--- src/rtl/rggen_apb_bridge_master_if.sv ---
// Request/response bus between a register block's external-register port
// and a downstream bridge. The master issues a request and the slave answers.
// Access encoding: READ=2'b10, POSTED_WRITE=2'b01, WRITE=2'b11.
// Status encoding: OKAY=2'b00, EXOKAY=2'b01, SLAVE_ERROR=2'b10, DECODE_ERROR=2'b11.
interface rggen_apb_bridge_master_if #(
  parameter int ADDRESS_WIDTH = 8,
  parameter int BUS_WIDTH     = 32
);
  localparam int STROBE_WIDTH = BUS_WIDTH / 8;

  logic                     valid;
  logic [1:0]               access;
  logic [ADDRESS_WIDTH-1:0] address;
  logic [BUS_WIDTH-1:0]     write_data;
  logic [STROBE_WIDTH-1:0]  strobe;
  logic                     ready;
  logic [1:0]               status;
  logic [BUS_WIDTH-1:0]     read_data;

  modport master (
    output valid, access, address, write_data, strobe,
    input  ready, status, read_data
  );

  modport slave (
    input  valid, access, address, write_data, strobe,
    output ready, status, read_data
  );
endinterface

--- src/rtl/rggen_apb_bridge_master.sv ---
// Replays one external-register request as an APB4 master transfer and
// returns read data and status on the same request bus. All APB outputs and
// all response outputs come straight from flops. An optional watchdog aborts
// a transfer whose slave never raises pready.
module rggen_apb_bridge_master #(
  parameter int         ADDRESS_WIDTH  = 8,
  parameter int         BUS_WIDTH      = 32,
  parameter int         STROBE_WIDTH   = BUS_WIDTH / 8,
  parameter logic [2:0] PPROT          = 3'b000,
  parameter int         TIMEOUT_CYCLES = 0
) (
  input  logic                     i_clk,
  input  logic                     i_rst_n,
  rggen_apb_bridge_master_if.slave bus_if,
  output logic                     o_psel,
  output logic                     o_penable,
  output logic [ADDRESS_WIDTH-1:0] o_paddr,
  output logic [2:0]               o_pprot,
  output logic                     o_pwrite,
  output logic [STROBE_WIDTH-1:0]  o_pstrb,
  output logic [BUS_WIDTH-1:0]     o_pwdata,
  input  logic                     i_pready,
  input  logic [BUS_WIDTH-1:0]     i_prdata,
  input  logic                     i_pslverr
);

  localparam logic [1:0] RGGEN_READ        = 2'b10;
  localparam logic [1:0] RGGEN_OKAY        = 2'b00;
  localparam logic [1:0] RGGEN_SLAVE_ERROR = 2'b10;

  // Counter needs to reach TIMEOUT_CYCLES-1; keep at least one bit so the
  // declaration stays legal when the watchdog is disabled.
  localparam int COUNT_WIDTH =
    (TIMEOUT_CYCLES > 0) ? $clog2(TIMEOUT_CYCLES + 1) : 1;
  localparam logic [COUNT_WIDTH-1:0] COUNT_LAST =
    COUNT_WIDTH'(TIMEOUT_CYCLES - 1);
  localparam bit WATCHDOG_ON = (TIMEOUT_CYCLES != 0);

  typedef enum logic [1:0] {
    IDLE,
    SETUP,
    ACCESS,
    RESPONSE
  } state_e;

  state_e                   state;
  logic [COUNT_WIDTH-1:0]   count;
  logic                     psel_q;
  logic                     penable_q;
  logic [ADDRESS_WIDTH-1:0] paddr_q;
  logic                     pwrite_q;
  logic [STROBE_WIDTH-1:0]  pstrb_q;
  logic [BUS_WIDTH-1:0]     pwdata_q;
  logic                     ready_q;
  logic [1:0]               status_q;
  logic [BUS_WIDTH-1:0]     read_data_q;

  logic is_read;
  logic watchdog_fire;

  assign is_read       = (bus_if.access == RGGEN_READ);
  assign watchdog_fire = WATCHDOG_ON && (count == COUNT_LAST);

  // Transfer sequencer: runs the APB SETUP/ACCESS phases and raises a
  // one-cycle response once the slave completes or the watchdog expires.
  always_ff @(posedge i_clk or negedge i_rst_n) begin
    // NOTE: every flop here is a small control/data register, so all of them
    // take the async reset; an abort mid-transfer leaves nothing stale behind.
    if (!i_rst_n) begin
      state       <= IDLE;
      count       <= '0;
      psel_q      <= 1'b0;
      penable_q   <= 1'b0;
      paddr_q     <= '0;
      pwrite_q    <= 1'b0;
      pstrb_q     <= '0;
      pwdata_q    <= '0;
      ready_q     <= 1'b0;
      status_q    <= RGGEN_OKAY;
      read_data_q <= '0;
    end else begin
      // NOTE: non-blocking assignments throughout, so every branch sees the
      // state and count from before this edge regardless of statement order.
      case (state)
        IDLE: begin
          if (bus_if.valid) begin
            paddr_q   <= bus_if.address;
            pwrite_q  <= !is_read;
            pwdata_q  <= bus_if.write_data;
            pstrb_q   <= is_read ? '0 : bus_if.strobe;
            psel_q    <= 1'b1;
            penable_q <= 1'b0;
            state     <= SETUP;
          end
        end
        SETUP: begin
          penable_q <= 1'b1;
          count     <= '0;
          state     <= ACCESS;
        end
        ACCESS: begin
          if (i_pready) begin
            psel_q      <= 1'b0;
            penable_q   <= 1'b0;
            read_data_q <= pwrite_q ? '0 : i_prdata;
            status_q    <= i_pslverr ? RGGEN_SLAVE_ERROR : RGGEN_OKAY;
            ready_q     <= 1'b1;
            state       <= RESPONSE;
          end else if (watchdog_fire) begin
            psel_q      <= 1'b0;
            penable_q   <= 1'b0;
            read_data_q <= '0;
            status_q    <= RGGEN_SLAVE_ERROR;
            ready_q     <= 1'b1;
            state       <= RESPONSE;
          end else if (count != '1) begin
            count <= count + 1'b1;
          end
        end
        RESPONSE: begin
          // Upstream drops valid on this edge; IDLE looks again next cycle.
          ready_q <= 1'b0;
          state   <= IDLE;
        end
        default: state <= IDLE;
      endcase
    end
  end

  assign o_psel           = psel_q;
  assign o_penable        = penable_q;
  assign o_paddr          = paddr_q;
  assign o_pprot          = PPROT;
  assign o_pwrite         = pwrite_q;
  assign o_pstrb          = pstrb_q;
  assign o_pwdata         = pwdata_q;
  assign bus_if.ready     = ready_q;
  assign bus_if.status    = status_q;
  assign bus_if.read_data = read_data_q;

endmodule
--- src/flat_wrapper.sv ---
// flat-port wrapper written by rule: the top's interface ports become plain ports
module rggen_apb_bridge_master_flat 
#(
  parameter int         ADDRESS_WIDTH  = 8,
  parameter int         BUS_WIDTH      = 32,
  parameter int         STROBE_WIDTH   = BUS_WIDTH / 8,
  parameter logic [2:0] PPROT          = 3'b000,
  parameter int         TIMEOUT_CYCLES = 0
)
  (i_clk, i_rst_n, o_psel, o_penable, o_paddr, o_pprot, o_pwrite, o_pstrb, o_pwdata, i_pready, i_prdata, i_pslverr, bus_if_valid, bus_if_access, bus_if_address, bus_if_write_data, bus_if_strobe, bus_if_ready, bus_if_status, bus_if_read_data);
  rggen_apb_bridge_master_if #(.ADDRESS_WIDTH(ADDRESS_WIDTH), .BUS_WIDTH(BUS_WIDTH)) bus_if_i ();
  input  logic i_clk;
  input  logic i_rst_n;
  output logic o_psel;
  output logic o_penable;
  output logic [ADDRESS_WIDTH-1:0] o_paddr;
  output logic [2:0] o_pprot;
  output logic o_pwrite;
  output logic [STROBE_WIDTH-1:0] o_pstrb;
  output logic [BUS_WIDTH-1:0] o_pwdata;
  input  logic i_pready;
  input  logic [BUS_WIDTH-1:0] i_prdata;
  input  logic i_pslverr;
  input wire logic [$bits(bus_if_i.valid)-1:0] bus_if_valid;
  input wire logic [$bits(bus_if_i.access)-1:0] bus_if_access;
  input wire logic [$bits(bus_if_i.address)-1:0] bus_if_address;
  input wire logic [$bits(bus_if_i.write_data)-1:0] bus_if_write_data;
  input wire logic [$bits(bus_if_i.strobe)-1:0] bus_if_strobe;
  output wire logic [$bits(bus_if_i.ready)-1:0] bus_if_ready;
  output wire logic [$bits(bus_if_i.status)-1:0] bus_if_status;
  output wire logic [$bits(bus_if_i.read_data)-1:0] bus_if_read_data;
  assign bus_if_i.valid = bus_if_valid;
  assign bus_if_i.access = bus_if_access;
  assign bus_if_i.address = bus_if_address;
  assign bus_if_i.write_data = bus_if_write_data;
  assign bus_if_i.strobe = bus_if_strobe;
  assign bus_if_ready = bus_if_i.ready;
  assign bus_if_status = bus_if_i.status;
  assign bus_if_read_data = bus_if_i.read_data;
  rggen_apb_bridge_master #(.ADDRESS_WIDTH(ADDRESS_WIDTH), .BUS_WIDTH(BUS_WIDTH), .STROBE_WIDTH(STROBE_WIDTH), .PPROT(PPROT), .TIMEOUT_CYCLES(TIMEOUT_CYCLES)) u_core (.i_clk(i_clk), .i_rst_n(i_rst_n), .bus_if(bus_if_i), .o_psel(o_psel), .o_penable(o_penable), .o_paddr(o_paddr), .o_pprot(o_pprot), .o_pwrite(o_pwrite), .o_pstrb(o_pstrb), .o_pwdata(o_pwdata), .i_pready(i_pready), .i_prdata(i_prdata), .i_pslverr(i_pslverr));
endmodule
--- config.mk ---
export PLATFORM = asap7
export DESIGN_NAME = rggen_apb_bridge_master_flat
export DESIGN_NICKNAME = d
export VERILOG_FILES = /design/src/rtl/rggen_apb_bridge_master_if.sv /design/src/rtl/rggen_apb_bridge_master.sv /design/src/flat_wrapper.sv
export SDC_FILE = /design/constraint.sdc
export NUM_CORES = 1
export LEC_CHECK = 0
export BUFFER_PORTS_ARGS = -buffer_cell BUFx3_ASAP7_75t_R
export CAP_MARGIN = 20
export CORE_UTILIZATION = 45
export CORNER = BC
export DETAILED_ROUTE_END_ITERATION = 7
export PLACE_DENSITY = 0.74
export RECOVER_POWER = 100
export SLEW_MARGIN = 20
export SYNTH_ARGS = -nofsm -noshare
export SYNTH_HDL_FRONTEND = slang
export SYNTH_SLANG_ARGS = --single-unit
--- constraint.sdc ---
# times in ps, capacitances in fF
create_clock -name i_clk -period 350 [get_ports i_clk]
set_input_delay 17.5 -clock i_clk [delete_from_list [all_inputs] [get_ports i_clk]]
set_output_delay 17.5 -clock i_clk [all_outputs]
set_load 5 [all_outputs]
--- asap7_excerpts/config.mk ---
# From asap7/config.mk (excerpt)
# A value set with ?= is a default, which the design's own settings replace.
export DONT_USE_CELLS          = *x1p*_ASAP7* *xp*_ASAP7*
export DONT_USE_CELLS          += SDF* ICG*
export MIN_ROUTING_LAYER       ?= M2
export MIN_CLK_ROUTING_LAYER   ?= M4
export MAX_ROUTING_LAYER       ?= M7
--- asap7_excerpts/tech.lef ---
# From asap7/lef/asap7_tech_1x_201209.lef (excerpt)
LAYER M1
  TYPE ROUTING ;
  DIRECTION VERTICAL ;
  PITCH 0.036 ;
  WIDTH 0.018 ;
END M1
LAYER M2
  TYPE ROUTING ;
  DIRECTION HORIZONTAL ;
  WIDTH 0.018 ;
  PITCH 0.045 0.036 ;
END M2
LAYER M3
  TYPE ROUTING ;
  DIRECTION VERTICAL ;
  PITCH 0.036 ;
  WIDTH 0.018 ;
END M3
LAYER M4
  TYPE ROUTING ;
  DIRECTION HORIZONTAL ;
  PITCH 0.048 ;
  WIDTH 0.024 ;
END M4
LAYER M5
  TYPE ROUTING ;
  DIRECTION VERTICAL ;
  PITCH 0.048 ;
  WIDTH 0.024 ;
END M5
LAYER M6
  TYPE ROUTING ;
  DIRECTION HORIZONTAL ;
  PITCH 0.064 ;
  WIDTH 0.032 ;
END M6
LAYER M7
  TYPE ROUTING ;
  DIRECTION VERTICAL ;
  PITCH 0.064 ;
  WIDTH 0.032 ;
  TYPE ROUTING ;
  DIRECTION VERTICAL ;
END M7
# From asap7/lef/asap7sc7p5t_28_R_1x_220121a.lef (excerpt)
SITE asap7sc7p5t
  CLASS CORE ;
  SIZE 0.054 BY 0.270 ;
END asap7sc7p5t
--- asap7_excerpts/setRC.tcl ---
# From asap7/setRC.tcl (excerpt)
# Resistance in kohm and capacitance in fF, per um of wire. Final timing uses extracted values instead.
set_layer_rc -layer M2 -resistance 4.62311E-02 -capacitance 1.84542E-01
set_layer_rc -layer M3 -resistance 3.63251E-02 -capacitance 1.53955E-01
set_layer_rc -layer M4 -resistance 2.03083E-02 -capacitance 1.89434E-01
set_layer_rc -layer M5 -resistance 1.93005E-02 -capacitance 1.71593E-01
set_layer_rc -layer M6 -resistance 1.18619E-02 -capacitance 1.76146E-01
set_layer_rc -layer M7 -resistance 1.25311E-02 -capacitance 1.47030E-01
set_wire_rc -signal -resistance 3.23151E-02 -capacitance 1.73323E-01
set_wire_rc -clock -resistance 5.13971E-02 -capacitance 1.44549E-01
--- asap7_excerpts/cells.lib ---
/* Excerpt of the cell library that the flow read, with its values unchanged. Cells: for some kinds
   of gate, the type with the most total area after synthesis of run 1. Some cells of the worst
   setup path after layout of run 1 are included. Delay tables are given for some arcs of that path,
   cut to the rows and columns near its slews and loads. Further tables are examples, with their
   first few index points only. All files have the units and conditions of the first. Everything
   else is left out. */
/* asap7/lib/NLDM/asap7sc7p5t_AO_RVT_FF_nldm_211120.lib.gz */
library (asap7sc7p5t_AO_RVT_FF_nldm_211120) {
  delay_model : table_lookup;
  capacitive_load_unit (1,ff);
  leakage_power_unit : "1pW";
  time_unit : "1ps";
  voltage_unit : "1V";
  nom_temperature : 0;
  nom_voltage : 0.77;
  operating_conditions (PVT_0P77V_0C) {
    process : 1;
    temperature : 0;
    voltage : 0.77;
  }
  lu_table_template (delay_template_7x7_x1) {
    variable_1 : input_net_transition;
    variable_2 : total_output_net_capacitance;
  }
  cell (AO21x1_ASAP7_75t_R) {
    area : 0.08748;
    pin (Y) {
      direction : output;
      function : "(A1 * A2) + (B)";
      timing () {
        related_pin : "A2";
        timing_sense : positive_unate;
        timing_type : combinational;
        cell_rise (delay_template_7x7_x1) {
          index_1 ("160, 320");
          index_2 ("0.72, 1.44, 2.88");
          values ( \
            "26.7957, 29.3292, 33.5759", \
            "31.6977, 34.6586, 39.2014" \
          );
        }
      }
    }
    pin (A1) {
      direction : input;
      capacitance : 0.620008;
    }
    pin (A2) {
      direction : input;
      capacitance : 0.634173;
    }
    pin (B) {
      direction : input;
      capacitance : 0.634463;
    }
  }
  cell (AO21x2_ASAP7_75t_R) {
    area : 0.10206;
    leakage_power () {
      value : 117.924;
    }
    pin (Y) {
      direction : output;
      function : "(A1 * A2) + (B)";
    }
    pin (A1) {
      direction : input;
      capacitance : 0.619635;
    }
    pin (A2) {
      direction : input;
      capacitance : 0.635558;
    }
    pin (B) {
      direction : input;
      capacitance : 0.635811;
    }
  }
}
/* asap7/lib/NLDM/asap7sc7p5t_INVBUF_RVT_FF_nldm_220122.lib.gz */
library (asap7sc7p5t_INVBUF_RVT_FF_nldm_211120) {
  lu_table_template (delay_template_7x7_x1) {
    variable_1 : input_net_transition;
    variable_2 : total_output_net_capacitance;
  }
  cell (BUFx2_ASAP7_75t_R) {
    area : 0.0729;
    pin (Y) {
      direction : output;
      function : "A";
      timing () {
        related_pin : "A";
        timing_sense : positive_unate;
        timing_type : combinational;
        cell_fall (delay_template_7x7_x1) {
          index_1 ("20, 40");
          index_2 ("23.04, 46.08");
          values ( \
            "44.5322, 71.325", \
            "49.6531, 76.4239" \
          );
        }
      }
    }
    pin (A) {
      direction : input;
      capacitance : 0.577042;
    }
  }
  cell (INVx1_ASAP7_75t_R) {
    area : 0.04374;
    leakage_power () {
      value : 32.6162;
    }
    pin (Y) {
      direction : output;
      function : "!A";
    }
    pin (A) {
      direction : input;
      capacitance : 0.683716;
    }
  }
}
/* asap7/lib/NLDM/asap7sc7p5t_SIMPLE_RVT_FF_nldm_211120.lib.gz */
library (asap7sc7p5t_SIMPLE_RVT_FF_nldm_250407) {
  lu_table_template (delay_template_7x7) {
    variable_1 : input_net_transition;
    variable_2 : total_output_net_capacitance;
  }
  cell (AND5x1_ASAP7_75t_R) {
    area : 0.11664;
    cell_leakage_power : 56.8964;
    leakage_power () {
      value : 56.8964;
    }
    pin (Y) {
      direction : output;
      function : "(A * B * C * D * E)";
    }
    pin (A) {
      direction : input;
      capacitance : 0.565781;
    }
    pin (B) {
      direction : input;
      capacitance : 0.521039;
    }
    pin (C) {
      direction : input;
      capacitance : 0.519626;
    }
    pin (D) {
      direction : input;
      capacitance : 0.519304;
    }
    pin (E) {
      direction : input;
      capacitance : 0.560405;
    }
  }
  cell (NAND3x1_ASAP7_75t_R) {
    area : 0.16038;
    pin (Y) {
      direction : output;
      function : "(!A) + (!B) + (!C)";
      timing () {
        related_pin : "B";
        timing_sense : negative_unate;
        timing_type : combinational;
        cell_rise (delay_template_7x7) {
          index_1 ("40, 80");
          index_2 ("23.04, 46.08");
          values ( \
            "80.8865, 141.761", \
            "94.9931, 155.924" \
          );
        }
      }
    }
    pin (A) {
      direction : input;
      capacitance : 1.42068;
    }
    pin (B) {
      direction : input;
      capacitance : 1.38196;
    }
    pin (C) {
      direction : input;
      capacitance : 1.33341;
    }
  }
}
/* asap7/lib/NLDM/asap7sc7p5t_SEQ_RVT_FF_nldm_220123.lib */
library (asap7sc7p5t_SEQ_RVT_FF_nldm_220123) {
  lu_table_template (delay_template_7x7) {
    variable_1 : input_net_transition;
    variable_2 : total_output_net_capacitance;
  }
  power_lut_template (passive_power_template_7x1) {
    variable_1 : input_transition_time;
  }
  cell (DFFASRHQNx1_ASAP7_75t_R) {
    area : 0.37908;
    leakage_power () {
      value : 190.671;
    }
    pin (QN) {
      direction : output;
      function : "IQN";
      timing () {
        related_pin : "CLK";
        timing_sense : non_unate;
        timing_type : rising_edge;
        cell_fall (delay_template_7x7) {
          index_1 ("10, 20, 40");
          index_2 ("2.88, 5.76, 11.52");
          values ( \
            "48.2945, 57.9249, 73.4601", \
            "51.0991, 60.73, 76.2625", \
            "55.2367, 64.8754, 80.4174" \
          );
        }
      }
    }
    pin (CLK) {
      direction : input;
      capacitance : 0.503152;
      internal_power () {
        when : "(!D * !RESETN * !SETN * !QN)";
        rise_power (passive_power_template_7x1) {
          index_1 ("5, 10, 20");
          values ( \
            "0.3345, 0.32966, 0.324972" \
          );
        }
      }
    }
    pin (D) {
      direction : input;
      capacitance : 0.623429;
    }
    pin (RESETN) {
      direction : input;
      capacitance : 0.802909;
    }
    pin (SETN) {
      direction : input;
      capacitance : 1.16446;
    }
    ff (IQN,IQNN) {
      clear : "!SETN";
      clocked_on : "CLK";
      next_state : "!D";
      preset : "!RESETN";
    }
  }
}
# After elaboration in Yosys (flattened, before gate mapping)
# Cells that the tools add are included.
# op_classes
n_eq_ne,6
muxes,15
n_reduce_logical,11
# op_table
operator,n
32-bit 2-to-1 mux,2
2-bit 2-to-1 mux,4
2-bit case mux with 4 select lines,1
2-bit AND reduction,4
2-bit equality test (second input constant),3
3-bit AND reduction,2
1-bit 2-to-1 mux,4
4-bit 2-to-1 mux,1
2-bit inequality test (second input constant),2
1-bit case mux with 2 select lines,2
2-bit nonzero test,2
1-bit case mux with 3 select lines,1
3-bit nonzero test,1
2-bit by 1-bit equality test with 1-bit output (second input constant),1
2-bit zero test,1
1-bit zero test,1
# totals
reg_bits,84
input_bits,83
output_inout_bits,85
word_cells,42

# Longest topological paths before layout
# Gate-level depths: netlist of run 1.
# depth
word_depth,3
depth_mapped,5
ltp_nobuf,3

# Worst setup path after synthesis of run 1
# No wires, ideal clock.
# synth_timing
kind,register to register
start,reg u_core.state[0]
end,reg u_core.read_data_q[0] (netlist: u_core.bus_if.read_data[0])
setup_time_ps,14.8
t_arrival_ps,134.3
t_required_ps,335.2
setup_slack_ps,201.0
path_stages_with_launch,5
n_path_buf,2
synth_period_minus_slack_ps,149.0
path_cell_list,DFFASRHQNx1 -> BUFx6f -> BUFx4f -> AND5x1 -> AO21x1
# synth_via
elab_chain_len,2
# synth_rtl
item,line,text
start: declaration,rggen_apb_bridge_master.sv:46,state_e state;
start signal: assignment,rggen_apb_bridge_master.sv:70,state <= IDLE;
start signal: assignment,rggen_apb_bridge_master.sv:93,state <= SETUP;
start signal: assignment,rggen_apb_bridge_master.sv:99,state <= ACCESS;
2-bit equality test,n/a,
2-bit AND reduction (no source line),n/a,
end signal: assignment,rggen_apb_bridge_master.sv:105,read_data_q <= pwrite_q ? '0 : i_prdata;
end: declaration,rggen_apb_bridge_master.sv:56,logic [BUS_WIDTH-1:0] read_data_q;
# No other way between the ends.
# A chain may end at the register's enable or synchronous reset.

# Worst setup path in the final report of run 1
# layout_timing
start,reg u_core.state[0]
end,reg u_core.read_data_q[28] (netlist: u_core.bus_if.read_data[28])
# The elaborated chain is that of the path after synthesis.

# The excerpt's cells in the synthesized netlist of run 1
# synth_cell_usage
cell,n,total_area_um2
DFFASRHQNx1,83,31.464
AO21x2,38,3.878
AO21x1,43,3.762
AND5x1,32,3.732
INVx1,82,3.587
BUFx2,15,1.094
types not in the excerpt (16),72,7.450
total,365,54.967

# Worst setup path after layout of run 1, arc by arc
# With extracted wires. A load is pins plus wire; the timer also models wire resistance, so a delay can differ from the table's value at that load.
# layout_launch
kind,register to register
launch_clock_arrival_ps,45.9
# layout_path_arcs
cell,arc,edge_in_out,input_wire_delay_ps,input_slew_ps,load_fF,cell_delay_ps,out_arrival_ps
DFFASRHQNx1,CLK to QN,rise to fall,0.0,17.6,4.27,55.0,100.9
BUFx2,A to Y,fall to fall,0.2,35.1,25.41,46.5,147.5
NAND3x1,B to Y,fall to rise,10.2,78.8,27.96,105.1,262.8
AO21x1,A2 to Y,rise to rise,7.4,188.9,0.75,27.8,297.9
# layout_capture
t_arrival_ps,298.0
t_required_ps,382.3
setup_slack_ps,84.3

==> results of run 1 <==
-- kinds of logic after synthesis --
kind of cell | after synthesis | share of synthesized area, %
other cells | 2 | 0.159
xor+xnor | 1 | 0.292
buf+inv | 113 | 11.8
flops | 83 | 57.2
compound gates | 88 | 15.4
simple gates | 78 | 15.1
-- where the power goes --
| group | internal [uW] | total, uW | switching (uW) |
|---|---|---|---|
| clock network | 147 | 265 | 118 |
| registers | 595 | 675 | 80.4 |
| logic | 421 | 1050 | 629 |
-- layout by cell type, fill, tap and decap left out --
cell,instances
BUFx4,9
AO21x1,43
BUFx2,166
AND3x4,1
INVx1,82
OA211x2,4
BUFx12,3
AOI22x1,1
AO21x2,38
AND2x2,40
OA21x2,2
BUFx3,81
DFFASRHQNx1,83
NAND3x1,2
XOR2x2,1
NAND2x1,1
AND4x1,1
OR3x1,1
AND5x1,32
INVx5,1
BUFx8,2
TIEHIx1,83
INVx3,2
TIELOx1,4
-- area by class of cell --
class	count	share of cell area (%)
clock buffer	14	2.48
clock inverter	2	0.184
inverter	83	4.66
multi-input combinational	167	21.0
sequential	83	39.7
tap	80	2.94
tie	87	4.80
timing repair buffer	247	24.2
-- registers in the layout, summed over array words and instances, names as in the netlist --
register and flops:
u_core.bus_if.read_data 32, u_core.o_paddr 8, u_core.o_pwdata 32, u_core.state 2
u_core.o_pwrite 1, u_core.o_penable 1, u_core.bus_if.status 1, u_core.bus_if.ready 1
u_core.o_pstrb 4, u_core.o_psel 1
-- worst max-delay path, delay by kind of cell (launching register included) --
kind	cells	cell delay, ps
flops	1	55
simple gates	1	105
buf+inv	1	46
compound gates	1	28
-- worst paths after layout --
path                                                          from                                      end  cells past startpoint
setup reg to reg                       u_core.state[0]$_DFFE_PN0P_  u_core.bus_if.read_data[28]$_DFFE_PN0P_                      3
hold reg to reg            u_core.bus_if.read_data[13]$_DFFE_PN0P_  u_core.bus_if.read_data[13]$_DFFE_PN0P_                      2
hold / removal                                        bus_if_valid             u_core.o_penable$_DFFE_PN0P_                      4
min in group asynchronous                                  i_rst_n             u_core.o_penable$_DFFE_PN0P_                      3
setup / recovery                       u_core.state[0]$_DFFE_PN0P_  u_core.bus_if.read_data[28]$_DFFE_PN0P_                      3
max in group asynchronous                                  i_rst_n          u_core.o_pwdata[20]$_DFFE_PN0P_                      4
-- repair_timing --
action / in CTS / in global routing
endpoints found under the hold margin: 123 / 3
endpoints found under the setup margin: 0 / 0
hold buffers: 79 / 3
-- synth_stat cells, drive strengths merged --
| library cell | n |
|---|---|
| NAND3 | 2 |
| TIELO | 1 |
| OA211 | 4 |
| AND5 | 32 |
| DFFASRHQN | 83 |
| AND4 | 1 |
| AOI22 | 1 |
| AND2 | 40 |
| NAND2 | 1 |
| BUF | 30 |
| OR3 | 1 |
| AND3 | 1 |
| INV | 83 |
| AO21 | 81 |
| XOR2 | 1 |
| TIEHI | 1 |
| OA21 | 2 |
-- through the flow --
| step | instance area (um2) | worst slack (ps) | hold WS (ps) |
|---|---|---|---|
| 4_1_cts | 80.7 | 136 | 0.193 |
| 3_5_place_dp | 72.9 | 148 | 35.6 |
| 5_1_grt | 79.2 | 76.0 | -0.218 |
| 2_1_floorplan | 58.7 | 201 | 0.597 |
| 3_3_place_gp | 72.6 | 153 | 41.6 |
| 6_report | 79.2 | 84.3 | 2.84 |
-- per-layer routing --
| layer | share of wire (%) | track usage (%) | wire length [um] |
|---|---|---|---|
| M7 | 0 | 0 | 0 |
| M6 | 0 | 0 | 0 |
| M5 | 3.9 | 2.63 | 51 |
| M4 | 18 | 6.05 | 239 |
| M3 | 45 | 16.9 | 589 |
| M2 | 32 | 21.1 | 424 |
==> results.md, run 1 <==
* Seq/Total Area, Yosys at 57.2%
* CTS tree: built
* Yosys top cell by area: DFFASRHQNx1
* Peak supply drop at 0.0117 V
* Final hold vios at 0
* Core footprint at 119 um2
* FF+latch area at 31.5 um2
* Vias at 4,534
* Worst Path Required at 382 ps
* Avg Inst Size Synth at 0.151 um2
* Root Driver: BUFx4
* Setup TNS Final at 0 ps
* Initial DRC count at 86
* Num CTS Buffers at 9
* Post-route core utilization at 66.6%
* Die area at 170 um2
* Filler Cell Count at 656
* Post-route ant nets at 0
* Worst setup SP type: flop
* # IOs at 168
* Reg2Reg Setup Slack at 84 ps
* Finished Layout Cells at 763
* Total chip power at 1990 uW
* Clk sinks at 83
* PD cells at 25,100 nW/um2
* Drt drc at 0
* Critical Path, Cell by Cell: BUFx2, NAND3x1, AO21x1
* Area Overhead vs Synth at 44.2%
* Slew margin rel. at 23.2%
* Die H at 13.1 um
* Pre-Repair DR Iteration Count at 4
* Crit Path Max Fanout at 37
* Total GRT Usage at 9.38%
* Yosys top cell area share at 57.2%
* Die X at 13.1 um
* Placed Cells at 665
* Top post-synthesis cells by area: DFFASRHQNx1 57%, AO21x2 7.1%, AO21x1 6.8%
* Worst Setup Path Type: flop to flop
* Period utilization at 75.9%
* Final net count at 761
* Clk pin slew, worst setup/hold paths at 18 ps
* Clock skew at 2.61 ps
* Post-synthesis cell type count at 22
* Cell at the slowest stage of the critical path: NAND3x1
* Routed WL at 1310 um
* First-pass GRT wire length at 2060 um
* Clock Tree Buf Depth at 2
* WL/cell at 1.71 um
* Cells after synthesis at 365
* Starting Density at 46.2%
* Crit path DAT at 298 ps
* Post-layout min period at 266 ps
* Status: finished clean
* Gpl congestion at 0.534
* Fmax at 3.76 GHz
* Worst-Skew Late Latency at 46 ps
* Area of the multi-input gates at 16.7 um2
* Std cell rows at 40
* Via-to-Cell Ratio at 5.94
* Cts repair resizes at 0
* Worst Max-Slew Pin Slew at 246 ps
* Setup bufs post-CTS at 0
* DP HPWL at 915 um
* GR Overflow Total at 0
* Synthesis warning total at 1
* I/O Buffers at 163
* Maxcap violations at 0
* Unrepaired setup endpoints after global routing: no
* Largest net degree at the start of global routing at 47
* H-tree depth at 3
* Area of the mapped netlist at 55.0 um2
* Worst Setup End Kind: flop
* ANT cells at 0
* Vias in the first global route at 4,323
* Max Transition Viols Final at 0
* Setup Viol. Count Final at 0
* Yosys reg bits at 83
* Slowest stage delay, CP at 105 ps
* Worst Hold Class: primary input to flop
* Share of layout cells above drive strength 1 at 51.2%
* Leakage at 0.0377 uW
(Power assumes the default switching activity.)
==> run 2, diff against run 1 <==
==> constraint.sdc (replaced) <==
# times in ps, capacitances in fF
create_clock -name i_clk -period 275 [get_ports i_clk]
set_input_delay 13.75 -clock i_clk [delete_from_list [all_inputs] [get_ports i_clk]]
set_output_delay 13.75 -clock i_clk [all_outputs]
set_load 5 [all_outputs]
==> results.md, run 2 (synthesis gave the netlist of run 1 again) <==
* DR top layer: M5
* Unrepaired setup endpoints after global routing: no
* M3 routed WL at 620 um
* Most frequent cells in the layout: 180 x BUFx2, 83 x DFFASRHQNx1, 83 x TIEHIx1, 82 x INVx1, 81 x BUFx3
* Worst Setup End Kind: flop
* Area of the multi-input gates at 16.8 um2
* Die X at 13.1 um
* PD cells at 30,800 nW/um2
* Peak supply drop at 0.0140 V
* RR Startpoint: u_core.state[0]$_DFFE_PN0P_
* Leakage at 0.0375 uW
* Status: finished clean
* Clock Tree Buf Depth at 2
* Max Transition Viols Final at 0
* GR Overflow Total at 0
* M4 wire length at 210 um
* DP Worst Slack at 75.0 ps
* Post-layout min period at 220 ps
* Initial DRC count at 127
* Area Overhead vs Synth at 44.3%
* Share of layout cells above drive strength 1 at 52.0%
* Worst setup margin at 54.8 ps
* Critical Path, Cell by Cell: BUFx2, NAND3x2, AO21x1
* Via-to-Cell Ratio at 6.06
* Period utilization at 80.1%
* Num CTS Buffers at 9
* Setup Viol. Count Final at 0
* Worst Setup Path Type: flop to flop
* Worst Hold Class: primary input to flop
* Clk sinks at 83
* WL/cell at 1.78 um
* Final net count at 771
* WHS Endpoint: u_core.o_paddr[3]$_DFFE_PN0P_
* Clk pin slew, worst setup/hold paths at 17 ps
* ANT cells at 0
* Slew margin rel. at 44.5%
* Worst Path Required at 308 ps
* First-pass GRT wire length at 2140 um
* Total GRT Usage at 9.87%
* FF+latch area at 31.5 um2
* Drt drc at 0
* Die area at 170 um2
* Routed WL at 1370 um
* Hold path depth at 4
* Std cell rows at 40
* Commonest non-fill, non-tap cell in the layout: BUFx2
* H-tree depth at 3
* I/O Buffers at 163
* Final hold vios at 0
* Worst-Skew Late Latency at 46 ps
* CTS tree: built
* Core footprint at 119 um2
* Starting Density at 46.2%
* Filler Cell Count at 648
* Gpl congestion at 0.548
* Clock skew at 2.67 ps
* Worst setup SP type: flop
* Setup TNS Final at 0 ps
* Total chip power at 2450 uW
* M2 WL at 460 um
* Crit path DAT at 253 ps
* Root Driver: BUFx4
* Vias in the first global route at 4,431
* Cts repair resizes at 0
* Pre-Repair DR Iteration Count at 3
* Reg2Reg Setup Slack at 55 ps
* Post-route ant nets at 0
* Largest net degree at the start of global routing at 50
* Worst R2R End: u_core.bus_if.read_data[0]$_DFFE_PN0P_
* R2R depth at 3
* Maxcap violations at 0
* DP HPWL at 916 um
* Worst Max-Slew Pin Slew at 178 ps
* Crit Path Max Fanout at 37
* Slowest stage delay, CP at 68 ps
* Cell at the slowest stage of the critical path: NAND3x2
* Vias at 4,669
* # IOs at 168
* Post-route core utilization at 66.7%
* Fmax at 4.54 GHz
* HP Start: bus_if_address[3]
* Die H at 13.1 um
[run 2: changes by cell type in the layout (fill, tap and decap cells not counted), sizes merged]
| cell | previous run | this run |
|---|---|---|
| BUF | 261 | 271 |
| INV | 85 | 83 |
[run 2: worst max path at each step]
| stage | endpoint | cells past startpoint | slack, ps | from |
|---|---|---|---|---|
| floorplan | u_core.bus_if.read_data[0]$_DFFE_PN0P_ | 4 | 126 | u_core.state[0]$_DFFE_PN0P_ |
| global placement | u_core.bus_if.read_data[14]$_DFFE_PN0P_ | 3 | 79 | u_core.state[0]$_DFFE_PN0P_ |
| detailed placement | u_core.bus_if.read_data[14]$_DFFE_PN0P_ | 3 | 75 | u_core.state[0]$_DFFE_PN0P_ |
| CTS | o_pwrite | 2 | 63 | u_core.o_pwrite$_DFFE_PN0P_ |
| global route | u_core.bus_if.read_data[0]$_DFFE_PN0P_ | 3 | 43 | u_core.state[0]$_DFFE_PN0P_ |
| finish | u_core.bus_if.read_data[0]$_DFFE_PN0P_ | 3 | 55 | u_core.state[0]$_DFFE_PN0P_ |
[run 2: layout make-up]
class | instances | share of cell area, %
Sequential cell | 83 | 39.7
Timing Repair Buffer | 257 | 25.2
Multi-Input combinational cell | 167 | 21.2
Tie cell | 87 | 4.80
Inverter | 83 | 4.65
Tap cell | 80 | 2.94
Clock buffer | 14 | 1.62
[run 2: worst max-delay path, delay by kind of cell (launching register included)]
family                 cells  cell delay (ps)
and+or+nand+nor            1               68
DFF                        1               54
buffers and inverters      1               49
AOI/OAI and AO/OA          1               25
[run 2: through the flow]
step | cells | hold WS (ps) | cell area [um2]
final | 771 | 2.37 | 79.3
after global routing | 771 | 0.0874 | 79.3
after CTS | 764 | 0.172 | 80.4
after detailed placement | 666 | 26.9 | 73.0
after global placement | 665 | 37.9 | 72.7
after floorplan | 450 | -3.15 | 58.7
[run 2: metal layers]
metal | track usage, % | vias to the layer above
M7 | 0 | -
M6 | 0 | 0
M5 | 4.20 | 0
M4 | 5.07 | 83
M3 | 18.3 | 395
M2 | 21.5 | 2457
M1 | - | 1734
[run 2: repair_timing]
action                    in CTS  in global routing
hold buffers                  84                  7
setup buffers                  0                  0
hold endpoints to repair     113                  7
[run 2: power by group]
part	switching, uW	internal (uW)
sequential	102	758
clock	138	101
combinational	810	537
==> run 3, diff against run 2 <==
--- a/config.mk
+++ b/config.mk
@@ -5,12 +5,13 @@
 export SDC_FILE = /design/constraint.sdc
 export NUM_CORES = 1
 export LEC_CHECK = 0
+export ABC_AREA = 1
 export BUFFER_PORTS_ARGS = -buffer_cell BUFx3_ASAP7_75t_R
 export CAP_MARGIN = 20
 export CORE_UTILIZATION = 45
 export CORNER = BC
 export DETAILED_ROUTE_END_ITERATION = 7
-export PLACE_DENSITY = 0.74
+export PLACE_DENSITY = 0.75
 export RECOVER_POWER = 100
 export SLEW_MARGIN = 20
 export SYNTH_ARGS = -nofsm -noshare
==> constraint.sdc (replaced) <==
# times in ps, capacitances in fF
create_clock -name i_clk -period 177 [get_ports i_clk]
set_input_delay 8.85 -clock i_clk [delete_from_list [all_inputs] [get_ports i_clk]]
set_output_delay 8.85 -clock i_clk [all_outputs]
set_load 5 [all_outputs]
==> results.md, run 3 <==
* RR Startpoint: u_core.state[1]$_DFFE_PN0P_
* Crit Path Max Fanout at 45
* Die H at 13.9 um
* Finished Layout Cells at 1,027
* Vias at 5,791
* Cell at the slowest stage of the critical path: DFFASRHQNx1
* Clock power share at 11.2%
* Core footprint at 137 um2
* WHS Endpoint: u_core.o_pwdata[9]$_DFFE_PN0P_
* Period utilization at 97.9%
* Cells after synthesis at 453
* Crit-path leading delay family: flip-flops
* NetSw at 2150 uW
* Peak supply drop at 0.0162 V
* Placed Cells at 769
* Largest net degree at the start of global routing at 48
* Post-route core utilization at 73.4%
* Cts hold-fix bufs at 160
* Int Power at 2360 uW
* Via-to-Cell Ratio at 5.64
* Maxcap violations at 0
* Setup bufs post-CTS at 0
* HP Start: bus_if_write_data[9]
* Avg Inst Size Synth at 0.140 um2
* Slowest stage delay, CP at 61 ps
* Seq/Total Area, Yosys at 49.6%
* Most frequent cells in the layout: 329 x BUFx2, 158 x OAI21x1, 130 x INVx1
* Root Driver: BUFx4
* DP HPWL at 1010 um
* Vias in the first global route at 5,449
* Starting Density at 46.2%
* Final hold vios at 0
* Worst Setup Path Type: flop to flop
* ANT cells at 0
* Area Overhead vs Synth at 58.8%
* # IOs at 168
* Setup Viol. Count Final at 0
* Worst path bufs/invs at 1
* Gpl congestion at 0.547
* Clk sinks at 83
* Yosys top cell by area: DFFASRHQNx1
* Main synth FF type: DFFASRHQNx1
* Yosys reg bits at 83
* Commonest non-fill, non-tap cell in the layout: BUFx2
* Sequential share of power at 28.4%
* Comb pwr share at 60.4%
* Max Transition Viols Final at 0
* Worst Path Required at 210 ps
* Leakage at 0.0465 uW
* Top cells by count, synth: 158 x OAI21x1, 130 x INVx1, 83 x DFFASRHQNx1
* Crit path top cell by count: OAI21x1
* Area of the multi-input gates at 22.9 um2
* Post-route ant nets at 0
* Unrepaired setup endpoints after global routing: no
* Setup TNS Final at 0 ps
* H-tree depth at 3
* Status: finished clean
* FF+latch area at 31.5 um2
* DP Worst Slack at 18.1 ps
* Reg2Reg Setup Slack at 4 ps
* Routed WL at 1620 um
* WL/cell at 1.58 um
* CTS tree: built
* Critical Path, Cell by Cell: NAND2x2, BUFx6f, OAI21x1, OAI21x1
* Worst Max-Slew Pin Slew at 121 ps
* Fmax at 5.77 GHz
* Top post-synthesis cells by area: DFFASRHQNx1 50%, OAI21x1 29%, INVx1 9.0%
* PD cells at 44,800 nW/um2
* Worst R2R End: u_core.o_paddr[5]$_DFFE_PN0P_
* Hold path depth at 6
* Clock Tree Buf Depth at 2
* Filler Cell Count at 669
* Synthesis warning total at 1
* Worst Setup End Kind: flop
* Sw Ratio at 47.6%
* Drt drc at 0
* R2R depth at 4
* Worst Hold Class: primary input to flop
* Most frequent cell after synthesis: OAI21x1
* Cts repair resizes at 0
* Pre-Repair DR Iteration Count at 4
* Clk pin slew, worst setup/hold paths at 18 ps
* Die X at 13.9 um
* I/O Buffers at 163
* Post-layout min period at 173 ps
* Worst setup margin at 3.72 ps
* Share of layout cells above drive strength 1 at 46.9%
* Final net count at 1,019
* Total GRT Usage at 9.85%
* Slew margin rel. at 62.2%
* Worst setup SP type: flop
* Std cell rows at 43
* Initial DRC count at 58
* GR Overflow Total at 0
* First-pass GRT wire length at 2470 um
* Yosys top cell area share at 49.6%
* Num CTS Buffers at 9
* Die area at 192 um2
* Worst-Skew Late Latency at 47 ps
* Area of the mapped netlist at 63.5 um2
* Fraction of registers with async set/reset at 100%
* Post-synthesis cell type count at 19
* Crit path DAT at 206 ps
* Clock skew at 2.76 ps
run 3: changes by cell type in the layout (fill, tap and decap cells not counted), sizes merged, moves of 4 or more:
| cell | delta |
|---|---|
| BUF | +163 |
| OAI21 | +158 |
| AO21 | -77 |
| INV | +49 |
| AND2 | -39 |
| NAND2 | +35 |
| AND5 | -32 |
| OA211 | -4 |
run 3: logic make-up (layout without fill, tap and decap cells):
group                  Yosys count  in the layout  share of synthesized area (%)
other                            2             87                          0.138
AOI/OAI and AO/OA              164            164                           30.0
and+or+nand+nor                 41             41                           6.20
buffers and inverters          163            566                           14.1
DFF                             83             83                           49.6
run 3: worst max path at each step:
stage	start	to	slack (ps)	cells after the start
6_report	u_core.state[1]$_DFFE_PN0P_	u_core.o_paddr[5]$_DFFE_PN0P_	4	4
5_1_grt	u_core.state[1]$_DFFE_PN0P_	u_core.o_pwrite$_DFFE_PN0P_	3	3
4_1_cts	u_core.state[1]$_DFFE_PN0P_	u_core.o_paddr[5]$_DFFE_PN0P_	15	4
3_5_place_dp	u_core.state[1]$_DFFE_PN0P_	u_core.o_paddr[5]$_DFFE_PN0P_	18	4
2_1_floorplan	u_core.state[1]$_DFFE_PN0P_	u_core.bus_if.read_data[0]$_DFFE_PN0P_	18	5
3_3_place_gp	u_core.state[1]$_DFFE_PN0P_	u_core.o_pwdata[10]$_DFFE_PN0P_	23	4
run 3: per-stage QoR:
step           hold slack [ps]  total power (uW)  area, um2
5_1_grt                   1.52              4660        101
2_1_floorplan            -8.05              3290       67.2
3_5_place_dp              19.2              3960       82.4
4_1_cts                  -29.4              4560       96.1
3_3_place_gp              19.1              3930       82.4
6_report                  3.78              4510        101
run 3: power by group through the flow:
stage	Sequential [uW]	Combinational [uW]	Clock [uW]
final	1280	2720	505
after global routing	1300	2830	533
after floorplan	1280	2010	0
after detailed placement	1300	2660	0
after global placement	1300	2630	0
after CTS	1280	2760	512
run 3: final cells by class:
type                       instances  share of cell area (%)
clock buffer                      16                    1.98
inverter                         132                    5.76
multi-input combinational        205                    22.8
sequential                        83                    31.2
tap                               86                    2.49
tie                               87                    3.78
timing repair buffer             418                    32.0
run 3: worst reg2reg max path, delay by kind of cell, from the launching register on:
family / cells / stage delay, ps
AOI/OAI and AO/OA: 2 / 50
buffers and inverters: 1 / 28
DFF: 1 / 61
and+or+nand+nor: 1 / 20
run 3: routing by layer:
layer	track usage [%]	up-vias	share of wire [%]	wire length, um
M3	20.3	407	52	846
M4	3.53	92	11	172
M1	-	2240	-	-
M2	20.2	3052	33	529
M6	0	0	0	0
M5	4.49	0	4.6	75
M7	0	-	0	0
